`config.mk`:
```
export PLATFORM = asap7
export DESIGN_NAME = execute_stage_pipelined_flat
export DESIGN_NICKNAME = d
export VERILOG_FILES = /design/src/rtl/execute_stage_pipelined_pkg.sv /design/src/rtl/execute_stage_pipelined_if.sv /design/src/rtl/ex_seq_multiplier.sv /design/src/rtl/execute_stage_pipelined.sv /design/src/flat_wrapper.sv
export SDC_FILE = /design/constraint.sdc
export NUM_CORES = 1
export LEC_CHECK = 0
export BUFFER_PORTS_ARGS = -buffer_cell BUFx4_ASAP7_75t_R
export CORE_MARGIN = 1
export CORE_UTILIZATION = 56
export CORNER = TC
export DETAILED_ROUTE_END_ITERATION = 7
export HOLD_SLACK_MARGIN = 5.0
export PLACE_DENSITY = 0.74
export SLEW_MARGIN = 20
export SYNTH_ARGS = -nofsm -noshare
export SYNTH_HDL_FRONTEND = slang
export SYNTH_SLANG_ARGS = --single-unit
```
`constraint.sdc`:
```
# times in ps, capacitances in fF
create_clock -name clk -period 970 [get_ports clk]
set_input_delay 194 -clock clk [delete_from_list [all_inputs] [get_ports clk]]
set_output_delay 194 -clock clk [all_outputs]
set_load 1 [all_outputs]
```
`src/rtl/execute_stage_pipelined_pkg.sv`:
```
// rtl/execute_stage_pipelined_pkg.sv - opcode/funct encodings, ALU ops and FSM states for the EX stage
package execute_stage_pipelined_pkg;

    localparam logic [1:0] ALUOP_ADD   = 2'b00;
    localparam logic [1:0] ALUOP_SUB   = 2'b01;
    localparam logic [1:0] ALUOP_RTYPE = 2'b10;
    localparam logic [1:0] ALUOP_OR    = 2'b11;

    localparam logic [5:0] FN_ADD   = 6'b100000;
    localparam logic [5:0] FN_SUB   = 6'b100010;
    localparam logic [5:0] FN_AND   = 6'b100100;
    localparam logic [5:0] FN_OR    = 6'b100101;
    localparam logic [5:0] FN_NOR   = 6'b100111;
    localparam logic [5:0] FN_SLT   = 6'b101010;
    localparam logic [5:0] FN_MFHI  = 6'b010000;
    localparam logic [5:0] FN_MFLO  = 6'b010010;
    localparam logic [5:0] FN_MULTU = 6'b011001;

    typedef enum logic [3:0] {
        ALU_NONE, ALU_ADD, ALU_SUB, ALU_AND, ALU_OR, ALU_NOR,
        ALU_SLT, ALU_MFHI, ALU_MFLO, ALU_MULTU
    } alu_op_e;

    typedef enum logic [1:0] {
        ST_IDLE = 2'd0,
        ST_MUL  = 2'd1,
        ST_HOLD = 2'd2
    } state_e;

    function automatic alu_op_e alu_ctrl(input logic [1:0] aluop, input logic [5:0] funct);
        case (aluop)
            ALUOP_ADD: return ALU_ADD;
            ALUOP_SUB: return ALU_SUB;
            ALUOP_OR:  return ALU_OR;
            default: begin
                case (funct)
                    FN_ADD:   return ALU_ADD;
                    FN_SUB:   return ALU_SUB;
                    FN_AND:   return ALU_AND;
                    FN_OR:    return ALU_OR;
                    FN_NOR:   return ALU_NOR;
                    FN_SLT:   return ALU_SLT;
                    FN_MFHI:  return ALU_MFHI;
                    FN_MFLO:  return ALU_MFLO;
                    FN_MULTU: return ALU_MULTU;
                    default:  return ALU_NONE;
                endcase
            end
        endcase
    endfunction

endpackage

```
`src/rtl/execute_stage_pipelined_if.sv`:
```
// rtl/execute_stage_pipelined_if.sv - ID/EX input, MEM handshake and EX/MEM output bundle
interface execute_stage_pipelined_if #(
    parameter int DATA_W     = 32,
    parameter int REG_ADDR_W = 5
);
    logic                  in_valid;
    logic                  in_ready;
    logic                  stall;
    logic                  flush;
    logic                  aluSrc;
    logic [1:0]            ALUOp;
    logic                  regDst;
    logic [DATA_W-1:0]     pcPlusFour;
    logic [DATA_W-1:0]     reg1;
    logic [DATA_W-1:0]     reg2;
    logic [DATA_W-1:0]     signExtend;
    logic [REG_ADDR_W-1:0] regDst1;
    logic [REG_ADDR_W-1:0] regDst2;
    logic                  out_valid;
    logic [DATA_W-1:0]     addResult;
    logic                  zero;
    logic [DATA_W-1:0]     aluResult;
    logic [DATA_W-1:0]     reg2Out;
    logic [REG_ADDR_W-1:0] muxRegDstOut;
    logic                  busy;

    modport master (
        output in_valid, stall, flush, aluSrc, ALUOp, regDst, pcPlusFour,
               reg1, reg2, signExtend, regDst1, regDst2,
        input  in_ready, out_valid, addResult, zero, aluResult, reg2Out, muxRegDstOut, busy
    );

    modport slave (
        input  in_valid, stall, flush, aluSrc, ALUOp, regDst, pcPlusFour,
               reg1, reg2, signExtend, regDst1, regDst2,
        output in_ready, out_valid, addResult, zero, aluResult, reg2Out, muxRegDstOut, busy
    );
endinterface

```
`src/rtl/ex_seq_multiplier.sv`:
```
// rtl/ex_seq_multiplier.sv - unsigned radix-2 shift-add multiplier, one partial product per cycle
module ex_seq_multiplier #(
    parameter int DATA_W = 32
) (
    input  logic                  clk,
    input  logic                  reset,
    input  logic                  start,
    input  logic [DATA_W-1:0]     a,
    input  logic [DATA_W-1:0]     b,
    output logic                  done,
    output logic [2*DATA_W-1:0]   product
);
    localparam int CNT_W = (DATA_W > 2) ? $clog2(DATA_W) : 1;
    localparam logic [CNT_W-1:0] LAST = CNT_W'(DATA_W - 1);

    logic [DATA_W-1:0]   mcand_q, mcand_d;
    logic [2*DATA_W-1:0] acc_q, acc_d, acc_step;
    logic [CNT_W-1:0]    cnt_q, cnt_d;
    logic                run_q, run_d;
    logic [DATA_W:0]     sum;

    // acc holds {partial high half, remaining multiplier bits}; add then shift right by one
    assign sum      = {1'b0, acc_q[2*DATA_W-1:DATA_W]} + (acc_q[0] ? {1'b0, mcand_q} : '0);
    assign acc_step = {sum, acc_q[DATA_W-1:1]};
    // the last step is presented combinationally so the stage finishes in exactly DATA_W cycles
    assign done     = run_q && (cnt_q == LAST);
    assign product  = acc_step;

    always_comb begin
        mcand_d = mcand_q;
        acc_d   = acc_q;
        cnt_d   = cnt_q;
        run_d   = run_q;
        if (start) begin
            mcand_d = a;
            acc_d   = {{DATA_W{1'b0}}, b};
            cnt_d   = '0;
            run_d   = 1'b1;
        end else if (run_q) begin
            acc_d = acc_step;
            if (done) run_d = 1'b0;
            else      cnt_d = cnt_q + 1'b1;
        end
    end

    always_ff @(posedge clk) begin
        if (reset) begin
            mcand_q <= '0;
            acc_q   <= '0;
            cnt_q   <= '0;
            run_q   <= 1'b0;
        end else begin
            mcand_q <= mcand_d;
            acc_q   <= acc_d;
            cnt_q   <= cnt_d;
            run_q   <= run_d;
        end
    end
endmodule

```
`src/rtl/execute_stage_pipelined.sv`:
```
// rtl/execute_stage_pipelined.sv - pipelined EX stage: ALU, RegDst mux, branch adder, multu with HI/LO
module execute_stage_pipelined
    import execute_stage_pipelined_pkg::*;
#(
    parameter int DATA_W     = 32,
    parameter int REG_ADDR_W = 5
) (
    input  logic                        clk,
    input  logic                        reset,
    execute_stage_pipelined_if.slave    ex
);
    state_e                state_q, state_d;
    logic [DATA_W-1:0]     hi_q, hi_d, lo_q, lo_d;
    logic [DATA_W-1:0]     alu_res_q, alu_res_d, add_q, add_d, reg2_q, reg2_d;
    logic                  zero_q, zero_d, out_valid_q, out_valid_d;
    logic [REG_ADDR_W-1:0] dst_q, dst_d, mul_dst_q, mul_dst_d;
    logic [DATA_W-1:0]     mul_reg2_q, mul_reg2_d, mul_add_q, mul_add_d;

    alu_op_e               op;
    logic [DATA_W-1:0]     alu_b, alu_y, add_y, mul_lo;
    logic [REG_ADDR_W-1:0] dst_sel;
    logic                  accept, is_multu, mul_start, mul_done, hilo_we, mul_out;
    logic [2*DATA_W-1:0]   mul_prod;

    assign ex.in_ready = !reset && (state_q == ST_IDLE) && !ex.stall;
    assign accept      = ex.in_valid && ex.in_ready && !ex.flush;
    assign op          = alu_ctrl(ex.ALUOp, ex.signExtend[5:0]);
    assign is_multu    = (op == ALU_MULTU);
    assign mul_start   = accept && is_multu;
    assign alu_b       = ex.aluSrc ? ex.signExtend : ex.reg2;
    assign add_y       = ex.pcPlusFour + (ex.signExtend << 2);
    assign dst_sel     = ex.regDst ? ex.regDst2 : ex.regDst1;

    ex_seq_multiplier #(.DATA_W(DATA_W)) u_mul (
        .clk     (clk),
        .reset   (reset),
        .start   (mul_start),
        .a       (ex.reg1),
        .b       (alu_b),
        .done    (mul_done),
        .product (mul_prod)
    );

    always_comb begin
        alu_y = '0;
        case (op)
            ALU_ADD:  alu_y = ex.reg1 + alu_b;
            ALU_SUB:  alu_y = ex.reg1 - alu_b;
            ALU_AND:  alu_y = ex.reg1 & alu_b;
            ALU_OR:   alu_y = ex.reg1 | alu_b;
            ALU_NOR:  alu_y = ~(ex.reg1 | alu_b);
            ALU_SLT:  alu_y = {{(DATA_W-1){1'b0}}, ($signed(ex.reg1) < $signed(alu_b))};
            ALU_MFHI: alu_y = hi_q;
            ALU_MFLO: alu_y = lo_q;
            default:  alu_y = '0;
        endcase
    end

    always_comb begin
        state_d = state_q;
        if (ex.flush) begin
            state_d = ST_IDLE;
        end else begin
            case (state_q)
                ST_IDLE: if (mul_start) state_d = ST_MUL;
                ST_MUL:  if (mul_done) state_d = ex.stall ? ST_HOLD : ST_IDLE;
                ST_HOLD: if (!ex.stall) state_d = ST_IDLE;
                default: state_d = ST_IDLE;
            endcase
        end
    end

    // HI/LO land on completion even under stall; only the output load waits for the MEM stage
    assign hilo_we = (state_q == ST_MUL) && mul_done && !ex.flush;
    assign mul_out = !ex.flush && !ex.stall &&
                     (((state_q == ST_MUL) && mul_done) || (state_q == ST_HOLD));
    assign mul_lo  = (state_q == ST_HOLD) ? lo_q : mul_prod[DATA_W-1:0];

    always_comb begin
        hi_d        = hi_q;
        lo_d        = lo_q;
        alu_res_d   = alu_res_q;
        add_d       = add_q;
        reg2_d      = reg2_q;
        zero_d      = zero_q;
        dst_d       = dst_q;
        out_valid_d = out_valid_q;
        mul_dst_d   = mul_dst_q;
        mul_reg2_d  = mul_reg2_q;
        mul_add_d   = mul_add_q;
        if (hilo_we) {hi_d, lo_d} = mul_prod;
        if (mul_start) begin
            mul_dst_d  = dst_sel;
            mul_reg2_d = ex.reg2;
            mul_add_d  = add_y;
        end
        if (ex.flush) begin
            out_valid_d = 1'b0;
        end else if (!ex.stall) begin
            out_valid_d = 1'b0;
            if (mul_out) begin
                out_valid_d = 1'b1;
                alu_res_d   = mul_lo;
                zero_d      = (mul_lo == '0);
                add_d       = mul_add_q;
                reg2_d      = mul_reg2_q;
                dst_d       = mul_dst_q;
            end else if (accept && !is_multu) begin
                out_valid_d = 1'b1;
                alu_res_d   = alu_y;
                zero_d      = (alu_y == '0);
                add_d       = add_y;
                reg2_d      = ex.reg2;
                dst_d       = dst_sel;
            end
        end
    end

    always_ff @(posedge clk) begin
        if (reset) begin
            state_q     <= ST_IDLE;
            hi_q        <= '0;
            lo_q        <= '0;
            alu_res_q   <= '0;
            add_q       <= '0;
            reg2_q      <= '0;
            zero_q      <= 1'b0;
            dst_q       <= '0;
            out_valid_q <= 1'b0;
            mul_dst_q   <= '0;
            mul_reg2_q  <= '0;
            mul_add_q   <= '0;
        end else begin
            state_q     <= state_d;
            hi_q        <= hi_d;
            lo_q        <= lo_d;
            alu_res_q   <= alu_res_d;
            add_q       <= add_d;
            reg2_q      <= reg2_d;
            zero_q      <= zero_d;
            dst_q       <= dst_d;
            out_valid_q <= out_valid_d;
            mul_dst_q   <= mul_dst_d;
            mul_reg2_q  <= mul_reg2_d;
            mul_add_q   <= mul_add_d;
        end
    end

    assign ex.out_valid    = out_valid_q;
    assign ex.aluResult    = alu_res_q;
    assign ex.zero         = zero_q;
    assign ex.addResult    = add_q;
    assign ex.reg2Out      = reg2_q;
    assign ex.muxRegDstOut = dst_q;
    assign ex.busy         = (state_q == ST_MUL);
endmodule

```
`src/flat_wrapper.sv`:
```
// flat-port wrapper written by rule: the top's interface ports become plain ports
module execute_stage_pipelined_flat import execute_stage_pipelined_pkg::*;
#(
    parameter int DATA_W     = 32,
    parameter int REG_ADDR_W = 5
)
  (clk, reset, ex_in_valid, ex_stall, ex_flush, ex_aluSrc, ex_ALUOp, ex_regDst, ex_pcPlusFour, ex_reg1, ex_reg2, ex_signExtend, ex_regDst1, ex_regDst2, ex_in_ready, ex_out_valid, ex_addResult, ex_zero, ex_aluResult, ex_reg2Out, ex_muxRegDstOut, ex_busy);
  execute_stage_pipelined_if #(.DATA_W(DATA_W), .REG_ADDR_W(REG_ADDR_W)) ex_i ();
  input  logic clk;
  input  logic reset;
  input wire logic [$bits(ex_i.in_valid)-1:0] ex_in_valid;
  input wire logic [$bits(ex_i.stall)-1:0] ex_stall;
  input wire logic [$bits(ex_i.flush)-1:0] ex_flush;
  input wire logic [$bits(ex_i.aluSrc)-1:0] ex_aluSrc;
  input wire logic [$bits(ex_i.ALUOp)-1:0] ex_ALUOp;
  input wire logic [$bits(ex_i.regDst)-1:0] ex_regDst;
  input wire logic [$bits(ex_i.pcPlusFour)-1:0] ex_pcPlusFour;
  input wire logic [$bits(ex_i.reg1)-1:0] ex_reg1;
  input wire logic [$bits(ex_i.reg2)-1:0] ex_reg2;
  input wire logic [$bits(ex_i.signExtend)-1:0] ex_signExtend;
  input wire logic [$bits(ex_i.regDst1)-1:0] ex_regDst1;
  input wire logic [$bits(ex_i.regDst2)-1:0] ex_regDst2;
  output wire logic [$bits(ex_i.in_ready)-1:0] ex_in_ready;
  output wire logic [$bits(ex_i.out_valid)-1:0] ex_out_valid;
  output wire logic [$bits(ex_i.addResult)-1:0] ex_addResult;
  output wire logic [$bits(ex_i.zero)-1:0] ex_zero;
  output wire logic [$bits(ex_i.aluResult)-1:0] ex_aluResult;
  output wire logic [$bits(ex_i.reg2Out)-1:0] ex_reg2Out;
  output wire logic [$bits(ex_i.muxRegDstOut)-1:0] ex_muxRegDstOut;
  output wire logic [$bits(ex_i.busy)-1:0] ex_busy;
  assign ex_i.in_valid = ex_in_valid;
  assign ex_i.stall = ex_stall;
  assign ex_i.flush = ex_flush;
  assign ex_i.aluSrc = ex_aluSrc;
  assign ex_i.ALUOp = ex_ALUOp;
  assign ex_i.regDst = ex_regDst;
  assign ex_i.pcPlusFour = ex_pcPlusFour;
  assign ex_i.reg1 = ex_reg1;
  assign ex_i.reg2 = ex_reg2;
  assign ex_i.signExtend = ex_signExtend;
  assign ex_i.regDst1 = ex_regDst1;
  assign ex_i.regDst2 = ex_regDst2;
  assign ex_in_ready = ex_i.in_ready;
  assign ex_out_valid = ex_i.out_valid;
  assign ex_addResult = ex_i.addResult;
  assign ex_zero = ex_i.zero;
  assign ex_aluResult = ex_i.aluResult;
  assign ex_reg2Out = ex_i.reg2Out;
  assign ex_muxRegDstOut = ex_i.muxRegDstOut;
  assign ex_busy = ex_i.busy;
  execute_stage_pipelined #(.DATA_W(DATA_W), .REG_ADDR_W(REG_ADDR_W)) u_core (.clk(clk), .reset(reset), .ex(ex_i));
endmodule
```
# Word-level counts from Yosys, hierarchy flattened
# Cells that the tools add are included.
# totals
ff_bits,340
input_bits,147
out_inout_bits,105
wordCells,111
# classes
n_addsub,5
n_lt_le_gt_ge,1
eq_ne,26
n_mux,29
bitwise,6
n_reduce_logical,27
# op_table
op,n
32-bit two-way mux,11
32-bit one-hot mux with 8 select lines,1
32-bit adder,2
32-bit zero test,2
"6-bit == test, second input constant",6
4-bit one-hot mux with 9 select lines,1
32-bit by 32-bit adder with 33-bit output,1
32-bit bitwise AND,1
32-bit < comparator,1
32-bit inverter,1
32-bit OR,1
32-bit subtractor,1
"6-bit by 5-bit == test with 1-bit output, second input constant",3
"4-bit by 3-bit == test with 1-bit output, second input constant",4
5-bit two-way mux,3
4-bit one-hot mux with 3 select lines,1
1-bit logical AND,11
"4-bit by 2-bit == test with 1-bit output, second input constant",2
"4-bit == test, second input constant",2
2-bit two-way mux,4
1-bit two-way mux,7
2-bit one-hot mux with 3 select lines,1
3-bit AND reduction,2
"5-bit by 1-bit adder with 5-bit output, second input constant",1
13 further kinds,24

# Longest topological paths before layout
# Gate-level depths: netlist of run 1.
# depth
ltp_word,8
mapped_depth,27
ltp_nobuf,21

# Modules after synthesis
# A second synthesis of run 1 with hierarchy kept.
# unflattened
hier_cells,3468
area_unflattened_um2,421.595
# modules_own_cells
module,n_inst,cells_per_inst,area_each_um2,seq_area_each_um2
execute_stage_pipelined,1,2376,292.562,69.401
ex_seq_multiplier,1,1092,129.033,29.743

# Worst setup path after synthesis of run 1
# OpenSTA, ideal clock, no wires.
# synth_path
path_type,register to register
startpoint,register u_core.u_mul.acc_q[0]
endpoint,register u_core.u_mul.acc_q[58]
setup_time_ps,20.8
arrival_time_ps,858.1
required_ps,949.2
slack_ps,91.2
path_stages_with_launch,28
path_buffers,6
synth_period_minus_slack_ps,878.8
cell_sequence,DFFHQNx1 > BUFx2 > BUFx2 > BUFx2 > BUFx2 > BUFx2 > BUFx2 > OR2x2 > FAx1 > INVx1 > AO21x1 > AO221x1 > AO32x1 > AND2x2 > INVx1 > FAx1 > OR2x2 > MAJx2 > OAI22x1 > AOI21x1 > OR4x1 > AO31x2 > OA211x2 > OA31x2 > OAI21x1 > XNOR2x2 > OA21x2 > NOR2x1
# synth_via
elab_chain_len,2
# synth_lines
element,line,rtl
start: declaration,ex_seq_multiplier.sv:17,"logic [2*DATA_W-1:0] acc_q, acc_d, acc_step;"
start signal: assignment,ex_seq_multiplier.sv:49,acc_q <= '0;
start signal: assignment,ex_seq_multiplier.sv:54,acc_q <= acc_d;
32-bit two-way mux,ex_seq_multiplier.sv:23,"assign sum = {1'b0, acc_q[2*DATA_W-1:DATA_W]} + (acc_q[0] ? {1'b0, mcand_q} : '0);"
32-bit by 32-bit adder with 33-bit output,ex_seq_multiplier.sv:23,
# No other way between the ends.
# A chain may end at the register's enable or synchronous reset.

# Worst setup path in the final report of run 1
# Same ends and word-level chain as after synthesis.

==> flow_summary.html, run 1 <==
<table>
<tr><th>Metric</th><th>Value</th></tr>
<tr><th colspan="2">Yosys</th></tr>
<tr><td>Yosys top cell area share</td><td>0.260</td></tr>
<tr><td>Sequential share of the synthesized area</td><td>0.260</td></tr>
<tr><td>Mean cell area of the mapped netlist</td><td>0.122 um2</td></tr>
<tr><td>Count of yosys warnings during synthesis</td><td>1</td></tr>
<tr><td>Leading cell types by total area after synthesis</td><td>DFFHQNx1_ASAP7_75t_R (26%), XNOR2x2_ASAP7_75t_R (5.7%), AO21x1_ASAP7_75t_R (5.4%)</td></tr>
<tr><td>Predominant post-synthesis flop cell</td><td>DFFHQNx1_ASAP7_75t_R</td></tr>
<tr><td>Synth async-reset ratio</td><td>0</td></tr>
<tr><td>Number of nets in the synthesized netlist</td><td>3,272</td></tr>
<tr><td>Instance count of the mapped netlist</td><td>3,117</td></tr>
<tr><td>Unique masters post-synth</td><td>51</td></tr>
<tr><td>Number of flip-flops and latches in the synthesized netlist</td><td>340</td></tr>
<tr><td>Post-Syn Area</td><td>381 um2</td></tr>
<tr><td>Post-synth top area cell</td><td>DFFHQNx1_ASAP7_75t_R</td></tr>
<tr><th colspan="2">STA</th></tr>
<tr><td>Hold Slack</td><td>51.8 ps</td></tr>
<tr><td>Min cycle time layout</td><td>755 ps</td></tr>
<tr><td>Total Negative Setup Slacks</td><td>0 ps</td></tr>
<tr><td>Final Skew</td><td>11.9 ps</td></tr>
<tr><td>Final number of setup-violating endpoints</td><td>0</td></tr>
<tr><td>Pin slew with the least headroom to its limit</td><td>264 ps</td></tr>
<tr><td>Fin. max-slew vios</td><td>0</td></tr>
<tr><td>Crit share post-route</td><td>0.778</td></tr>
<tr><td>Worst rel slew slack</td><td>0.175</td></tr>
<tr><td>RSZ-0062 raised after global routing</td><td>no</td></tr>
<tr><td>Max Fclk</td><td>1.33 GHz</td></tr>
<tr><td>Hold Vio Cnt, Final</td><td>0</td></tr>
<tr><th colspan="2">Clock network</th></tr>
<tr><td>H-tree depth</td><td>1</td></tr>
<tr><td>CTS Buf Count</td><td>20</td></tr>
<tr><td>Post CTS Setup Buffer Count</td><td>0</td></tr>
<tr><td>Clock net sink count</td><td>340</td></tr>
<tr><td>Clock tree from TritonCTS</td><td>built</td></tr>
<tr><td>Cell at the root of the clock tree</td><td>BUFx8_ASAP7_75t_R</td></tr>
<tr><td>CTS clock-pin slew for the worst setup and hold paths</td><td>18 ps</td></tr>
<tr><td>Clk buf depth</td><td>3</td></tr>
<tr><td>Number of instances resized during post-cts repair</td><td>0</td></tr>
<tr><td>Clock insertion delay at the later pin of the skew report</td><td>96 ps</td></tr>
<tr><td>Count of hold-fix buffers inserted at cts</td><td>0</td></tr>
<tr><th colspan="2">Power and ir drop</th></tr>
<tr><td>Leakage power total</td><td>403 nW</td></tr>
<tr><td>Peak ir drop on the vdd network</td><td>0.00133 V</td></tr>
<tr><td>Switching portion of total power</td><td>0.290</td></tr>
<tr><td>Share of total power in the clock network</td><td>0.319</td></tr>
<tr><td>Power spent charging and discharging nets</td><td>303 uW</td></tr>
<tr><td>Sequential Power Share</td><td>0.407</td></tr>
<tr><td>Relative contribution of combinational cells to total power</td><td>0.274</td></tr>
<tr><td>Power density over the cells</td><td>2530 nW/um2</td></tr>
<tr><td>Internal power consumption</td><td>740 uW</td></tr>
<tr><th colspan="2">Placement</th></tr>
<tr><td>Number of placed cells counting well taps</td><td>3,434</td></tr>
<tr><td>Routability congestion estimate from global placement</td><td>0.643</td></tr>
<tr><td>HPWL reported at the end of detailed placement</td><td>8480 um</td></tr>
<tr><td>Number of buffers added on ports</td><td>251</td></tr>
<tr><th colspan="2">Layout</th></tr>
<tr><td>Area of all sequential standard cells</td><td>99.2 um2</td></tr>
<tr><td>Nets</td><td>3,379</td></tr>
<tr><td>Number of cells in the finished layout apart from fillers</td><td>3,478</td></tr>
<tr><td>Area growth from synthesis to layout</td><td>8.22%</td></tr>
<tr><td>Footprint of the multi-input gates</td><td>253 um2</td></tr>
<tr><td># fillers</td><td>3,559</td></tr>
<tr><td>Number of antenna repair diodes</td><td>0</td></tr>
<tr><td>Share of final-layout standard cells stronger than drive strength 1</td><td>0.416</td></tr>
<tr><th colspan="2">Global routing</th></tr>
<tr><td>Global route total overflow</td><td>0</td></tr>
<tr><td>Wire length of the first global-routing pass</td><td>16,000 um</td></tr>
<tr><td>Vias in the first global route</td><td>27.0k</td></tr>
<tr><td>Pin count of the biggest net entering global routing</td><td>145</td></tr>
<tr><td>Global Route Usage Sum</td><td>0.161</td></tr>
<tr><th colspan="2">Critical path</th></tr>
<tr><td>Required time of the critical path</td><td>1046 ps</td></tr>
<tr><td>Setup crit start kind</td><td>flop</td></tr>
<tr><td>Worst endpoint data arrival time</td><td>830 ps</td></tr>
<tr><td>Type of the worst setup path</td><td>flop to flop</td></tr>
<tr><td>Crit end category</td><td>flop</td></tr>
<tr><td>FF-to-FF setup slack</td><td>215 ps</td></tr>
<tr><td>Peak fanout along the critical path</td><td>5</td></tr>
<tr><th colspan="2">Job</th></tr>
<tr><td>Max-cap violations</td><td>0</td></tr>
<tr><th colspan="2">Route</th></tr>
<tr><td>Vias/cell</td><td>8.87</td></tr>
<tr><td>Total routed wirelength</td><td>11,000 um</td></tr>
<tr><td>Number of vias in the routed layout</td><td>30.9k</td></tr>
<tr><td>Detail Route Antenna Nets</td><td>0</td></tr>
<tr><td>Detailed-route wire length per cell</td><td>3.18 um</td></tr>
<tr><td>Number of violations reported at the end of detailed-routing iteration 0</td><td>773</td></tr>
<tr><td>Remaining design rule violation count</td><td>0</td></tr>
<tr><td>Number of optimization iterations in the first detailed-route pass</td><td>6</td></tr>
<tr><th colspan="2">Die</th></tr>
<tr><td>Initial cell density of the core</td><td>0.565</td></tr>
<tr><td>Number of primary I/O pins</td><td>252</td></tr>
<tr><td>Site Rows</td><td>96</td></tr>
<tr><td>DIE AREA</td><td>789 um2</td></tr>
<tr><td>Height of the die</td><td>28.1 um</td></tr>
<tr><td>Die Width</td><td>28.1 um</td></tr>
<tr><td>Placeable core region</td><td>675 um2</td></tr>
<tr><th colspan="2">Run status</th></tr>
<tr><td>Outcome</td><td>completed</td></tr>
<tr><th colspan="2">Worst hold path</th></tr>
<tr><td>Classification of the worst-slack hold path</td><td>flop to flop</td></tr>
</table>
## worst max-delay path: stages, from the launching register on
cell,delay (ps)
DFFHQNx2_ASAP7_75t_R,72
OR3x1_ASAP7_75t_R,42
FAx1_ASAP7_75t_R,38
INVx1_ASAP7_75t_R,28
AO21x1_ASAP7_75t_R,26
AO221x1_ASAP7_75t_R,37
AO32x1_ASAP7_75t_R,41
AND2x2_ASAP7_75t_R,26
INVx1_ASAP7_75t_R,12
FAx1_ASAP7_75t_R,33
OR2x2_ASAP7_75t_R,36
MAJx2_ASAP7_75t_R,28
OAI22x1_ASAP7_75t_R,24
AOI21x1_ASAP7_75t_R,30
OR4x1_ASAP7_75t_R,56
AO31x2_ASAP7_75t_R,25
OA211x2_ASAP7_75t_R,43
OA31x2_ASAP7_75t_R,34
OAI21x1_ASAP7_75t_R,20
XNOR2x2_ASAP7_75t_R,41
OA21x2_ASAP7_75t_R,26
NOR2x1_ASAP7_75t_R,10
## stage by stage
stage | total power, mW | cell area (um2) | worst slack (ps) | utilization
CTS | 1.04 | 409 | 223 | 0.607
global placement | 0.716 | 401 | 198 | 0.594
floorplan | 0.662 | 381 | 91.2 | -
global route | 1.06 | 412 | 197 | 0.611
detailed placement | 0.718 | 401 | 194 | 0.594
finish | 1.04 | 412 | 215 | 0.611
## synthesized netlist by cell type, types with 85 or more instances
cell	count
AND3x1_ASAP7_75t_R	101
BUFx2_ASAP7_75t_R	188
OAI21x1_ASAP7_75t_R	99
XNOR2x2_ASAP7_75t_R	135
DFFHQNx1_ASAP7_75t_R	340
AND2x2_ASAP7_75t_R	222
OR3x1_ASAP7_75t_R	124
NOR2x1_ASAP7_75t_R	145
OR2x2_ASAP7_75t_R	92
AO21x1_ASAP7_75t_R	233
MAJx2_ASAP7_75t_R	85
NAND2x1_ASAP7_75t_R	181
INVx1_ASAP7_75t_R	308
OA211x2_ASAP7_75t_R	158
OA21x2_ASAP7_75t_R	143
## registers in the layout (all words and copies together), names as in the netlist
signal and count:
u_core.u_mul.acc_q 64, u_core.ex.addResult 32, u_core.ex.aluResult 32, u_core.ex.reg2Out 32, u_core.hi_q 32, u_core.lo_q 32, u_core.mul_add_q 32, u_core.mul_reg2_q 32
u_core.u_mul.mcand_q 32, u_core.ex.muxRegDstOut 5, u_core.mul_dst_q 5, u_core.u_mul.cnt_q 5, u_core.state_q 2, u_core.ex.out_valid 1, u_core.ex.zero 1, u_core.u_mul.run_q 1
## final timing paths
path	start	endpoint	cells after the start
max	u_core.u_mul.acc_q[0]	u_core.u_mul.acc_q[58]	21
min	u_core.mul_add_q[25]	u_core.mul_add_q[25]	1
max reg2reg	u_core.u_mul.acc_q[0]	u_core.u_mul.acc_q[58]	21
min reg2reg	u_core.mul_add_q[25]	u_core.mul_add_q[25]	1
## layer usage
layer	wire length, um	up-vias	GRT usage
M5	319	14	0.0291
M4	1780	249	0.0575
M2	3860	16678	0.386
M7	0	-	0
M1	-	11183	-
M6	8	0	0
M3	5080	2731	0.313
## layout make-up
| cell class | instances | share of cell area |
|---|---|---|
| Multi-Input combinational cell | 2263 | 0.613 |
| Sequential cell | 340 | 0.241 |
| Timing Repair Buffer | 289 | 0.0759 |
| Inverter | 310 | 0.0331 |
| Clock buffer | 31 | 0.0200 |
| Tap cell | 241 | 0.0170 |
| Clock inverter | 4 | 0.000778 |
## cell families after synthesis
logic type,share of synthesized area
buf+inv,0.0768
simple gates,0.225
xor+xnor,0.0817
fa+ha+maj,0.0336
compound gates,0.322
flops,0.260
## layout by cell type (no fill, tap or decap), drive strengths merged, types with 73 or more instances in the layout
cell	count
XNOR2	136
OR2	92
AND3	101
AOI21	84
AO21	234
OA21	143
DFFHQN	340
NAND2	182
OR3	124
NOR2	146
INV	314
BUF	320
OA211	158
OAI21	99
AND2	223
MAJ	85
AO221	73
## power groups by stage
stage	clock network [mW]	registers [mW]	logic, mW
4_1_cts	0.333	0.425	0.280
3_5_place_dp	0	0.439	0.279
6_report	0.333	0.424	0.286
5_1_grt	0.345	0.423	0.293
3_3_place_gp	0	0.439	0.277
2_1_floorplan	0	0.438	0.224
Power figures use the tool's default switching activity.
==> run 2: changes to the inputs <==
- clock period: 970 -> 760 ps (I/O delays scaled with it)
==> run 2 against run 1 <==
Effect of this change:
- power up 30%
- global-route usage up 0.10 points
- maximum frequency up 4.5%
- critical path type unchanged
- highest routed layer unchanged
==> flow_summary.html, run 2 (synthesized netlist as in run 1, its figures left out) <==
<table>
<tr><th>Metric</th><th>Value</th></tr>
<tr><th colspan="2">STA</th></tr>
<tr><td>Worst rel slew slack</td><td>0.0678 (was 0.175)</td></tr>
<tr><td>Final number of setup-violating endpoints</td><td>0 (unchanged)</td></tr>
<tr><td>Crit share post-route</td><td>0.950 (was 0.778)</td></tr>
<tr><td>Hold Vio Cnt, Final</td><td>0 (unchanged)</td></tr>
<tr><td>Pin slew with the least headroom to its limit</td><td>298 ps (was 264 ps)</td></tr>
<tr><td>Final setup slack of the worst path</td><td>37.8 ps (was 215 ps)</td></tr>
<tr><td>RSZ-0062 raised after global routing</td><td>no (unchanged)</td></tr>
<tr><td>Final Skew</td><td>10.6 ps (was 11.9 ps)</td></tr>
<tr><td>Total Negative Setup Slacks</td><td>0 ps (unchanged)</td></tr>
<tr><td>Max Fclk</td><td>1.38 GHz (was 1.33 GHz)</td></tr>
<tr><td>Fin. max-slew vios</td><td>0 (unchanged)</td></tr>
<tr><td>Min cycle time layout</td><td>722 ps (was 755 ps)</td></tr>
<tr><th colspan="2">Placement</th></tr>
<tr><td>Pre-CTS setup slack</td><td>48.3 ps (was 194 ps)</td></tr>
<tr><td>Number of buffers added on ports</td><td>251 (unchanged)</td></tr>
<tr><td>HPWL reported at the end of detailed placement</td><td>8600 um (was 8480 um)</td></tr>
<tr><td>Placed inst area</td><td>403 um2 (was 401 um2)</td></tr>
<tr><td>Routability congestion estimate from global placement</td><td>0.655 (was 0.643)</td></tr>
<tr><th colspan="2">Global routing</th></tr>
<tr><td>Fraction of M3 tracks used by global routing</td><td>0.322 (was 0.313)</td></tr>
<tr><td>Wire length of the first global-routing pass</td><td>16,100 um (was 16,000 um)</td></tr>
<tr><td>Vias in the first global route</td><td>27.7k (was 27.0k)</td></tr>
<tr><td>Global-route M2 utilization</td><td>0.371 (was 0.386)</td></tr>
<tr><td>Pin count of the biggest net entering global routing</td><td>101 (was 145)</td></tr>
<tr><td>Grt M4 use</td><td>0.0521 (was 0.0575)</td></tr>
<tr><td>Global route total overflow</td><td>0 (unchanged)</td></tr>
<tr><td>Busiest metal layer after global routing</td><td>M2 (unchanged)</td></tr>
<tr><td>Global Route Usage Sum</td><td>0.162 (was 0.161)</td></tr>
<tr><th colspan="2">Route</th></tr>
<tr><td>M4 WL post-DR</td><td>1630 um (was 1780 um)</td></tr>
<tr><td>Detailed-route wire length per cell</td><td>3.18 um (about the same)</td></tr>
<tr><td>Remaining design rule violation count</td><td>0 (unchanged)</td></tr>
<tr><td>Number of optimization iterations in the first detailed-route pass</td><td>4 (was 6)</td></tr>
<tr><td>Number of vias in the routed layout</td><td>31.3k (was 30.9k)</td></tr>
<tr><td>Vias/cell</td><td>8.96 (was 8.87)</td></tr>
<tr><td>Total routed wirelength</td><td>11,100 um (was 11,000 um)</td></tr>
<tr><td>Routed length on M2</td><td>3730 um (was 3860 um)</td></tr>
<tr><td>Routed wl M3</td><td>5220 um (was 5080 um)</td></tr>
<tr><td>Number of violations reported at the end of detailed-routing iteration 0</td><td>896 (was 773)</td></tr>
<tr><td>Detail Route Antenna Nets</td><td>0 (unchanged)</td></tr>
<tr><th colspan="2">Die</th></tr>
<tr><td>DIE AREA</td><td>789 um2 (unchanged)</td></tr>
<tr><td>Height of the die</td><td>28.1 um (unchanged)</td></tr>
<tr><td>Initial cell density of the core</td><td>0.565 (unchanged)</td></tr>
<tr><td>Number of primary I/O pins</td><td>252 (unchanged)</td></tr>
<tr><td>Die Width</td><td>28.1 um (unchanged)</td></tr>
<tr><td>Site Rows</td><td>96 (unchanged)</td></tr>
<tr><td>Placeable core region</td><td>675 um2 (unchanged)</td></tr>
<tr><th colspan="2">Layout</th></tr>
<tr><td># fillers</td><td>3,610 (was 3,559)</td></tr>
<tr><td>Biggest register</td><td>u_core.u_mul.acc_q (unchanged)</td></tr>
<tr><td>Final Instance Area</td><td>413 um2 (was 412 um2)</td></tr>
<tr><td>Nets</td><td>3,389 (was 3,379)</td></tr>
<tr><td>Number of antenna repair diodes</td><td>0 (unchanged)</td></tr>
<tr><td>Largest register FFs</td><td>64 (unchanged)</td></tr>
<tr><td>Commonest cells after routing, fill and taps aside</td><td>DFFHQNx1_ASAP7_75t_R (338), INVx1_ASAP7_75t_R (305), BUFx4_ASAP7_75t_R (250) (was DFFHQNx1_ASAP7_75t_R (338), INVx1_ASAP7_75t_R (306), BUFx4_ASAP7_75t_R (250))</td></tr>
<tr><td>Most common library cell in the layout ignoring fill and taps</td><td>DFFHQNx1_ASAP7_75t_R (unchanged)</td></tr>
<tr><td>Area growth from synthesis to layout</td><td>8.52% (was 8.22%)</td></tr>
<tr><td>Share of final-layout standard cells stronger than drive strength 1</td><td>0.418 (was 0.416)</td></tr>
<tr><th colspan="2">Clock network</th></tr>
<tr><td>Number of instances resized during post-cts repair</td><td>0 (unchanged)</td></tr>
<tr><td>CTS Buf Count</td><td>20 (unchanged)</td></tr>
<tr><td>Clock net sink count</td><td>340 (unchanged)</td></tr>
<tr><td>Clock tree from TritonCTS</td><td>built (unchanged)</td></tr>
<tr><td>Count of hold-fix buffers inserted at cts</td><td>0 (unchanged)</td></tr>
<tr><td>Post CTS Setup Buffer Count</td><td>0 (unchanged)</td></tr>
<tr><td>H-tree depth</td><td>1 (unchanged)</td></tr>
<tr><td>Cell at the root of the clock tree</td><td>BUFx8_ASAP7_75t_R (unchanged)</td></tr>
<tr><td>CTS clock-pin slew for the worst setup and hold paths</td><td>22 ps (was 18 ps)</td></tr>
<tr><td>Clk buf depth</td><td>3 (unchanged)</td></tr>
<tr><td>Clock insertion delay at the later pin of the skew report</td><td>98 ps (was 96 ps)</td></tr>
<tr><th colspan="2">Critical path</th></tr>
<tr><td>Reg-to-reg endpoint</td><td>u_core.hi_q[30] (was u_core.u_mul.acc_q[58])</td></tr>
<tr><td>Worst setup path startpoint</td><td>u_core.u_mul.acc_q[0] (unchanged)</td></tr>
<tr><td>Worst endpoint data arrival time</td><td>798 ps (was 830 ps)</td></tr>
<tr><td>Type of the worst setup path</td><td>flop to flop (unchanged)</td></tr>
<tr><td>FF-to-FF setup slack</td><td>38 ps (was 215 ps)</td></tr>
<tr><td>Buffering stage count on the worst path with inverters included</td><td>2 (unchanged)</td></tr>
<tr><td>Cell count of the worst reg-to-reg path</td><td>21 (unchanged)</td></tr>
<tr><td>Setup crit start kind</td><td>flop (unchanged)</td></tr>
<tr><td>Required time of the critical path</td><td>836 ps (was 1046 ps)</td></tr>
<tr><td>Crit-path max cell delay</td><td>78 ps (was 72 ps)</td></tr>
<tr><td>Crit-path cells</td><td>OR3x1 &gt; FAx1 &gt; INVx1 &gt; AO21x1 &gt; AO221x1 &gt; AO32x1 &gt; AND2x2 &gt; INVx2 &gt; FAx1 &gt; OR2x2 &gt; MAJx2 &gt; OAI22x1 &gt; AOI21x1 &gt; OR4x1 &gt; AO31x2 &gt; OA211x2 &gt; OA31x2 &gt; OA31x2 &gt; XOR2x2 &gt; OA21x2 &gt; NOR2x1 (was OR3x1 &gt; FAx1 &gt; INVx1 &gt; AO21x1 &gt; AO221x1 &gt; AO32x1 &gt; AND2x2 &gt; INVx1 &gt; FAx1 &gt; OR2x2 &gt; MAJx2 &gt; OAI22x1 &gt; AOI21x1 &gt; OR4x1 &gt; AO31x2 &gt; OA211x2 &gt; OA31x2 &gt; OAI21x1 &gt; XNOR2x2 &gt; OA21x2 &gt; NOR2x1)</td></tr>
<tr><td>Peak fanout along the critical path</td><td>7 (was 5)</td></tr>
<tr><td>Cell with the largest stage delay on the worst path</td><td>DFFHQNx2_ASAP7_75t_R (unchanged)</td></tr>
<tr><td>Crit end category</td><td>flop (unchanged)</td></tr>
<tr><td>Category of cells accounting for the largest share of critical-path delay</td><td>compound AO/OA/AOI/OAI gates (unchanged)</td></tr>
<tr><td>Beginning of the worst register-to-register path</td><td>u_core.u_mul.acc_q[0] (unchanged)</td></tr>
<tr><th colspan="2">Power and ir drop</th></tr>
<tr><td>Final Power</td><td>1.36 mW (was 1.04 mW)</td></tr>
<tr><td>Power density over the cells</td><td>3290 nW/um2 (was 2530 nW/um2)</td></tr>
<tr><td>Leakage power total</td><td>402 nW (was 403 nW)</td></tr>
<tr><td>Peak ir drop on the vdd network</td><td>0.00189 V (was 0.00133 V)</td></tr>
<tr><th colspan="2">Worst hold path</th></tr>
<tr><td>Classification of the worst-slack hold path</td><td>flop to flop (unchanged)</td></tr>
<tr><td>Endpoint of the worst hold path</td><td>u_core.mul_add_q[20] (was u_core.mul_add_q[25])</td></tr>
<tr><td>Depth of the worst hold-timing path</td><td>1 (unchanged)</td></tr>
<tr><td>Source of the worst hold timing path</td><td>u_core.mul_add_q[20] (was u_core.mul_add_q[25])</td></tr>
<tr><th colspan="2">Run status</th></tr>
<tr><td>Outcome</td><td>completed (unchanged)</td></tr>
<tr><th colspan="2">Job</th></tr>
<tr><td>Max-cap violations</td><td>0 (unchanged)</td></tr>
</table>
run 2: worst max-delay path by stage:
stage / end / cells past startpoint
after floorplan: u_core.u_mul.acc_q[58] / 27
after global placement: u_core.u_mul.acc_q[58] / 21
after detailed placement: u_core.u_mul.acc_q[58] / 21
after CTS: u_core.hi_q[30] / 21
after global routing: u_core.u_mul.acc_q[58] / 21
final: u_core.hi_q[30] / 21
run 2: report_power, final:
group | total [mW] | internal, mW | switching, mW
clock network | 0.451 | 0.243 | 0.208
registers | 0.541 | 0.537 | 0.00365
logic | 0.367 | 0.178 | 0.189
total | 1.36 | 0.958 | 0.401
run 2: routing by layer:
metal  vias up  share of wire
M2       17045           0.34
M7           -              0
M1       11205              -
M3        2661           0.47
M6           0        0.00063
M4         360           0.15
M5           4          0.045
run 2: final cells by class:
| cell class | count | area [um2] | share of cell area |
|---|---|---|---|
| Inverter | 310 | 13.6 | 0.0330 |
| Multi-Input combinational cell | 2263 | 253 | 0.611 |
| Tap cell | 241 | 7.03 | 0.0170 |
| Clock buffer | 30 | 8.47 | 0.0205 |
| Clock inverter | 6 | 1.36 | 0.00328 |
| Timing Repair Buffer | 299 | 31.2 | 0.0754 |
| Sequential cell | 340 | 99.2 | 0.240 |
run 2: through the flow:
stage	hold WS [ps]	utilization	instances
after floorplan	50.3	-	3117
after global placement	51.4	0.597	3451
after detailed placement	52.0	0.597	3451
after CTS	52.0	0.612	3487
after global routing	53.4	0.613	3489
final	51.5	0.613	3489
